--- src/rtl/logic_result_buffer.sv ---
// ---------------------------------------------------------------------------
// logic_result_buffer
//
// Two-entry in-order result buffer between a logical unit (NOT/AND/OR/XOR)
// and register writeback. Each entry holds {data, dest, zero, neg} and, when
// LOGIC_RESULT_PARITY_EN is defined, a parity bit. The flags are computed once,
// at push time, so the writeback side sees them without any extra logic depth.
//
// Optional feature macro: LOGIC_RESULT_PARITY_EN
//   When defined, adds output out_par and per-entry parity storage.
//
// Ports
//   clk        in   single clock, rising edge
//   rst        in   synchronous active-high reset
//   flush      in   synchronous discard of every buffered entry
//   in_valid   in   upstream result present
//   in_ready   out  buffer can accept a result (registered state only)
//   in_data    in   result data            [DATA_W]
//   in_dest    in   destination register   [DEST_W]
//   out_valid  out  head entry available
//   out_ready  in   writeback consumes head entry
//   out_data   out  head data, 0 when empty
//   out_dest   out  head destination, 0 when empty
//   out_zero   out  head data == 0, 0 when empty
//   out_neg    out  head data MSB, 0 when empty
//   count      out  number of valid entries (0..2)
//   out_par    out  XOR of head data bits, 0 when empty (parity builds only)
// ---------------------------------------------------------------------------
module logic_result_buffer #(
   parameter int DATA_W = 16,
   parameter int DEST_W = 3
) (
   input  logic              clk,
   input  logic              rst,
   input  logic              flush,
   input  logic              in_valid,
   output logic              in_ready,
   input  logic [DATA_W-1:0] in_data,
   input  logic [DEST_W-1:0] in_dest,
   output logic              out_valid,
   input  logic              out_ready,
   output logic [DATA_W-1:0] out_data,
   output logic [DEST_W-1:0] out_dest,
   output logic              out_zero,
   output logic              out_neg,
   output logic [1:0]        count
`ifdef LOGIC_RESULT_PARITY_EN
   ,
   output logic              out_par
`endif
);

   // Flag helpers, evaluated on the incoming result before it is stored.
   function automatic logic calc_zero(input logic signed [DATA_W-1:0] d);
      return (d == '0);
   endfunction

   function automatic logic calc_neg(input logic signed [DATA_W-1:0] d);
      return (d < 0);
   endfunction

`ifdef LOGIC_RESULT_PARITY_EN
   function automatic logic calc_par(input logic signed [DATA_W-1:0] d);
      return ^d;
   endfunction
`endif

   // Control state: occupancy and 1-bit pointers wrapping modulo 2.
   logic [1:0] cnt_p0;
   logic       wr_ptr_p0;
   logic       rd_ptr_p0;

   // Entry storage. Not reset: every read is masked by the occupancy count.
   logic signed [DATA_W-1:0] data_p0 [2];
   logic        [DEST_W-1:0] dest_p0 [2];
   logic                     zero_p0 [2];
   logic                     neg_p0  [2];
`ifdef LOGIC_RESULT_PARITY_EN
   logic                     par_p0  [2];
`endif

   logic signed [DATA_W-1:0] in_data_s;
   logic                     push;
   logic                     pop;
   logic                     vld_p0;

   assign in_data_s = $signed(in_data);
   assign vld_p0    = (cnt_p0 != 2'd0);
   // in_ready comes only from the registered count, so a pop frees space
   // for the next cycle rather than creating an out_ready -> in_ready path.
   assign in_ready  = (cnt_p0 != 2'd2);
   assign push      = in_valid && in_ready && !flush;
   assign pop       = vld_p0 && out_ready && !flush;

   // ---- input -> storage boundary ----
   always_ff @(posedge clk) begin
      if (rst) begin
         cnt_p0    <= 2'd0;
         wr_ptr_p0 <= 1'b0;
         rd_ptr_p0 <= 1'b0;
      end else if (flush) begin
         cnt_p0    <= 2'd0;
         wr_ptr_p0 <= 1'b0;
         rd_ptr_p0 <= 1'b0;
      end else begin
         if (push) wr_ptr_p0 <= ~wr_ptr_p0;
         if (pop)  rd_ptr_p0 <= ~rd_ptr_p0;
         case ({push, pop})
            2'b10:   cnt_p0 <= cnt_p0 + 2'd1;
            2'b01:   cnt_p0 <= cnt_p0 - 2'd1;
            default: cnt_p0 <= cnt_p0;
         endcase
      end
   end

   always_ff @(posedge clk) begin
      if (push) begin
         data_p0[wr_ptr_p0] <= in_data_s;
         dest_p0[wr_ptr_p0] <= in_dest;
         zero_p0[wr_ptr_p0] <= calc_zero(in_data_s);
         neg_p0[wr_ptr_p0]  <= calc_neg(in_data_s);
`ifdef LOGIC_RESULT_PARITY_EN
         par_p0[wr_ptr_p0]  <= calc_par(in_data_s);
`endif
      end
   end

   // ---- storage -> writeback boundary ----
   always_comb begin
      out_valid = vld_p0;
      count     = cnt_p0;
      out_data  = '0;
      out_dest  = '0;
      out_zero  = 1'b0;
      out_neg   = 1'b0;
`ifdef LOGIC_RESULT_PARITY_EN
      out_par   = 1'b0;
`endif
      if (vld_p0) begin
         out_data = $unsigned(data_p0[rd_ptr_p0]);
         out_dest = dest_p0[rd_ptr_p0];
         out_zero = zero_p0[rd_ptr_p0];
         out_neg  = neg_p0[rd_ptr_p0];
`ifdef LOGIC_RESULT_PARITY_EN
         out_par  = par_p0[rd_ptr_p0];
`endif
      end
   end

endmodule

--- config.mk ---
export PLATFORM = ihp-sg13g2
export DESIGN_NAME = logic_result_buffer
export DESIGN_NICKNAME = d
export VERILOG_FILES = /design/src/rtl/logic_result_buffer.sv
export SDC_FILE = /design/constraint.sdc
export NUM_CORES = 1
export LEC_CHECK = 0
export ABC_AREA = 1
export BUFFER_PORTS_ARGS = -buffer_cell sg13g2_buf_2
export CORE_UTILIZATION = 55
export CTS_CLUSTER_SIZE = 5
export DETAILED_ROUTE_END_ITERATION = 8
export PLACE_DENSITY = 0.77
export SYNTH_ARGS = -nofsm -noshare
export SYNTH_HDL_FRONTEND = slang
export SYNTH_SLANG_ARGS = --single-unit
--- constraint.sdc ---
create_clock -name clk -period 1.35 [get_ports clk]
set_clock_uncertainty 0.1 [all_clocks]
set_input_delay 0.2025 -clock clk [delete_from_list [all_inputs] [get_ports clk]]
set_output_delay 0.2025 -clock clk [all_outputs]
set_load 0.05 [all_outputs]
==> flow_summary.toml, run 1 <==
[timing]
min_period_ps = 1280
max_freq_mhz = 782
tightest_slew_ps = 199
rsz0062_at_grt = "true"
slew_violations = 0
finalWorstSetupSlack_ps = 71.9
drv_fanout = 0
hold_viol_final = 0
setup_violations = 0
final.period_utilization = 0.947
slew_headroom = 0.921

[placed_design]
finalWeightedCongestion = 0.487
dp_hpwl_um = 5670
pre_cts_ws_ps = 115
placed_area_um2 = 5040
port-buffer-count = 48

[logic_synthesis]
synth_top_area_share = 0.528
synth_cell_types = 20
yosys_warnings = 1
synth_common_cells = "inv_1, dfrbpq_1, o21ai_1"
ys_seq_area_frac = 0.528
synthCells = 266
synth.most_common_cell = "inv_1"
synth_largest_area_cell = "dfrbpq_1"
syn-cell-area_um2 = 4180
synth_ff_type = "dfrbpq_1"
synth_area_per_cell_um2 = 15.7
synth-seq-cells = 45
synth_area_leaders = "dfrbpq_1, o21ai_1, inv_1, a21oi_2, a21oi_1"

[die]
die_height_um = 122
die-area_um2 = 14900
io_pins = 49
fp-row-count = 22
taps = 0
core_area_um2 = 7220
start_util = 0.578
die_w_um = 122

[hold_path]
min_path_type = "in -> reg"
holdPathEnd = "dest_p0[1][2]"
hold_start = "in_dest[2]"
whs_path_depth = 3

[worst_setup_path]
arrival_ps = 980
crit_fanout = 8
critPathRequiredTime_ps = 1050
r2r_cells = 8
crit_type = "reg -> out"
r2r_setup_slack_ps = 140
r2r-end = "data_p0[0][10]"
setup.worst_path.end_class = "output pin"
r2r-start = "count[0]"
start_kind = "register"

[detailed_routing]
drt-total-wl_um = 7500
metal3WireLength_um = 2940
num_vias = 1951
wl_metal4_um = 122
routedWlPerCell_um = 19.5
viasPerCell = 5.08
final_antenna_net_count = 0
drtIter0Drc = 93
topRoutingLayerUsed = "Metal5"
dr.pass1.iters = 4
drc = 0
metal2Wirelength_um = 4430

[finish]
area_growth_pct = 30.2
n_antenna_cell = 0
final_nets = 407
utilization = 0.753
drive_gt1_frac = 0.320
fin_area_um2 = 5440

[clock_tree]
root_buffer = "buf_4"
clkSlewWorstSetupHoldPaths_ps = 50
cts_htree_levels = 3
postCtsHoldBufs = 0
ctsLongestPathBuffers = 2
cts_buffers = 9
cts_tree = "built"
clock-sinks = 45
insertion_delay_ps = 230

[flow_run]
cap_violations = 0

[global_routing]
grt_usage = 0.0705
grt_pass1_wl_um = 11600
grt_pass1_vias = 2023
grt_max_degree = 9
antenna_found_initial = 0
grt_overflow_total = 0

[pwr]
max-vdd-ir-drop_mv = 5.73
pwr-share-seq = 0.680
power_frac_clock = 0.169
power.share.combinational = 0.151
swShare = 0.204
power_leakage_nw = 151
powerDensity_nw_per_um2 = 591
intPower_mw = 2.56
p_sw_uw = 656

[run_status]
status = "finished, final reports clean"
metrics by stage:
stage                     power (mW)  cells  hold WS [ps]  TNS, ps
after global placement          2.63    367           189        0
after global routing            3.35    384          29.1    -39.7
after detailed placement        2.65    367           195        0
after floorplan                 2.53    310           177        0
final                           3.22    384          44.2        0
after CTS                       3.20    381          37.6        0
sequential cells by signal, indices dropped and copies added, names as in the netlist, named ones only:
| signal | count |
|---|---|
| rd_ptr_p0 | 1 |
| count | 2 |
| dest_p0 | 6 |
| data_p0 | 31 |
| neg_p0 | 1 |
| wr_ptr_p0 | 1 |
| zero_p0 | 2 |
final cells by class:
cell class	instances	area, um^2
Multi-Input combinational cell	154	1520
Clock buffer	9	131
Tie cell	45	327
Clock inverter	3	16.3
Inverter	51	292
Timing Repair Buffer	77	945
Sequential cell	45	2210
Fill cell	325	1780
critical path, cell delays in order, from the launching register on:
cell      delay (ps)
dfrbpq_1         180
inv_2             80
buf_2            150
o21ai_1          100
a21oi_2          120
buf_8            120
worst max-delay path by stage:
stage | start | to | slack, ps | cells past startpoint
floorplan | count[1] | out_data[15] | 1 | 6
global placement | count[1] | out_dest[1] | 130 | 6
detailed placement | count[1] | out_dest[1] | 110 | 6
CTS | count[1] | out_data[10] | 30 | 6
global route | register | out_data[15] | -10 | 5
finish | register | out_data[15] | 70 | 5
repair_timing:
action,4_1_cts,5_1_grt
setup endpoints to repair,17,21
gates resized for setup,11,24
setup buffers,2,3
placed cells by master (no fill, tap or decap), types with 10 or more instances in the layout:
master     n
inv_1     50
a21oi_2   30
nor2_2    10
tiehi     45
nor2_1    19
buf_8     16
a21oi_1   10
buf_2     41
o21ai_1   44
dfrbpq_1  43
buf_1     13
buf_4     16
nand2_1   26
metal layers:
layer   GRT usage  vias up
Metal1          -     1067
Metal2      0.192      845
Metal3      0.101       35
Metal4          0        4
Metal5          0        -
power groups by stage:
stage,logic (mW),registers [mW],clock network (mW)
6_report,0.485,2.19,0.544
5_1_grt,0.540,2.20,0.603
4_1_cts,0.453,2.19,0.559
3_5_place_dp,0.439,2.21,0
3_3_place_gp,0.422,2.20,0
2_1_floorplan,0.331,2.19,0
cell families after synthesis:
logic type,synth area share
AND/OR/NAND/NOR,0.139
other,0.00174
XOR/XNOR,0.00347
flip-flops,0.528
AO/OA/AOI/OAI,0.203
buffers and inverters,0.125
Note: power is estimated with default switching activity, not from simulation.
==> inputs of run 2 (changes only) <==
CORE_UTILIZATION = 45   (was 55)
PLACE_DENSITY = 0.64   (was 0.77)
==> run 2 against run 1 <==
Net effect: largest cell class unchanged; critical path type unchanged; register-to-register slack worse by 40 ps; via count is 3.3% lower; global-route usage down 1.0 points; total power decreased by 0.50%; sequential cell count did not move.
==> flow_summary.toml, run 2 (synthesized netlist as in run 1, its figures left out) <==
[finish]
final_nets = 409
mostFrequentLayoutCell = "inv_1"
regArea_um2 = 2210
layout_common_cells = "inv_1, tiehi, o21ai_1"
top_regs = "data_p0: 31 flops, dest_p0: 6 flops"
multi_input_area_um2 = 1510
top_register = "data_p0"
largest_reg_flops = 31
area_growth_pct = 29.4
n_antenna_cell = 0
fillCellCount = 517
fin_area_um2 = 5410
layout.cells.non_filler = 386
drive_gt1_frac = 0.316

[timing]
fin_tns_setup_ps = 0
slew_violations = 0
final.period_utilization = 0.940
finalHoldWorstSlack_ps = 40.2
rsz0062_at_grt = "true"
hold_viol_final = 0
min_period_ps = 1270
slew_headroom = 0.930
setup_violations = 0
drv_fanout = 0
tightest_slew_ps = 176
max_freq_mhz = 788

[die]
die-area_um2 = 17300
die_height_um = 131
fp-row-count = 25
start_util = 0.461
die_w_um = 131
core_area_um2 = 9070
io_pins = 49
taps = 0

[worst_setup_path]
critPathRequiredTime_ps = 1050
crit_type = "reg -> out"
crit_fanout = 8
setup.worst_path.end_class = "output pin"
r2r-start = "count[0]"
arrival_ps = 970
start_kind = "register"
r2r_setup_slack_ps = 100

[clock_tree]
clkSlewWorstSetupHoldPaths_ps = 50
postCtsHoldBufs = 0
cts_tree = "built"
clock-sinks = 45
ctsLongestPathBuffers = 2
cts_htree_levels = 3
root_buffer = "buf_4"
cts_buffers = 9
insertion_delay_ps = 230

[pwr]
power_leakage_nw = 260
powerDensity_nw_per_um2 = 592
power_mw = 3.20
max-vdd-ir-drop_mv = 5.66
p_sw_uw = 640
power_frac_clock = 0.169
pwr-share-seq = 0.684
power.share.combinational = 0.147
swShare = 0.200
intPower_mw = 2.56

[detailed_routing]
routedWlPerCell_um = 18.6
drt-total-wl_um = 7160
topRoutingLayerUsed = "Metal4"
metal3WireLength_um = 3060
final_antenna_net_count = 0
num_vias = 1886
drc = 0
dr.pass1.iters = 4
viasPerCell = 4.89
metal2Wirelength_um = 4030
drtIter0Drc = 125
wl_metal4_um = 78

[global_routing]
antenna_found_initial = 0
grt_usage = 0.0601
grt_pass1_wl_um = 11600
grt_pass1_vias = 2002
grt_max_degree = 9
grt_overflow_total = 0

[placed_design]
placed_area_um2 = 4980
placedCellCount = 368
finalWeightedCongestion = 0.501
port-buffer-count = 48
dp_hpwl_um = 5630

[flow_run]
cap_violations = 0

[hold_path]
min_path_type = "in -> reg"
hold_start = "in_data[6]"

[run_status]
status = "finished, final reports clean"
## run 2: changes by cell type in the layout (fill, tap and decap cells not counted)
| cell | previous run | this run |
|---|---|---|
| a21oi_1 | 10 | 12 |
| buf_4 | 16 | 27 |
| a21oi_2 | 30 | 28 |
| buf_8 | 16 | 9 |
| buf_1 | 13 | 14 |
| buf_2 | 41 | 38 |
## run 2: final timing paths
check | endpoint | depth (start not counted)
setup / recovery | out_dest[1] | 5
hold / removal | data_p0[0][6] | 3
setup reg to reg | data_p0[0][10] | 9
hold reg to reg | dest_p0[1][2] | 2
## run 2: per-stage QoR
step / setup WS (ps) / util
2_1_floorplan: 1.41 / -
3_3_place_gp: 141 / 0.549
3_5_place_dp: 135 / 0.549
4_1_cts: -4.17 / 0.573
5_1_grt: -19.4 / 0.596
6_report: 80.4 / 0.596
## run 2: per-layer routing
layer   vias to the layer above  GRT usage
Metal1                     1071          -
Metal2                      802      0.157
Metal3                       13     0.0920
Metal4                        0          0
Metal5                        -          0
## run 2: repair_timing
| action | CTS | global route |
|---|---|---|
| resized for setup | 14 | 27 |
| endpoints found under the setup margin | 20 | 20 |
| setup buffers | 1 | 5 |
| gates cloned | 0 | 0 |
## run 2: power by group through the flow
| stage | logic, mW | registers (mW) | clock network (mW) |
|---|---|---|---|
| CTS | 0.447 | 2.19 | 0.566 |
| floorplan | 0.331 | 2.19 | 0 |
| global placement | 0.423 | 2.21 | 0 |
| detailed placement | 0.433 | 2.21 | 0 |
| global route | 0.530 | 2.20 | 0.621 |
| finish | 0.472 | 2.19 | 0.541 |
## run 2: cell type report
class,count,share of cell area
Clock buffer,9,0.0242
Clock inverter,3,0.00302
Inverter,51,0.0540
Multi-Input combinational cell,154,0.280
Sequential cell,45,0.409
Tie cell,45,0.0604
Timing Repair Buffer,79,0.170
## run 2: critical path: stages (launching register included)
cell	delay [ps]
dfrbpq_1	180
inv_2	90
buf_4	150
buf_1	120
a21oi_1	80
buf_4	120
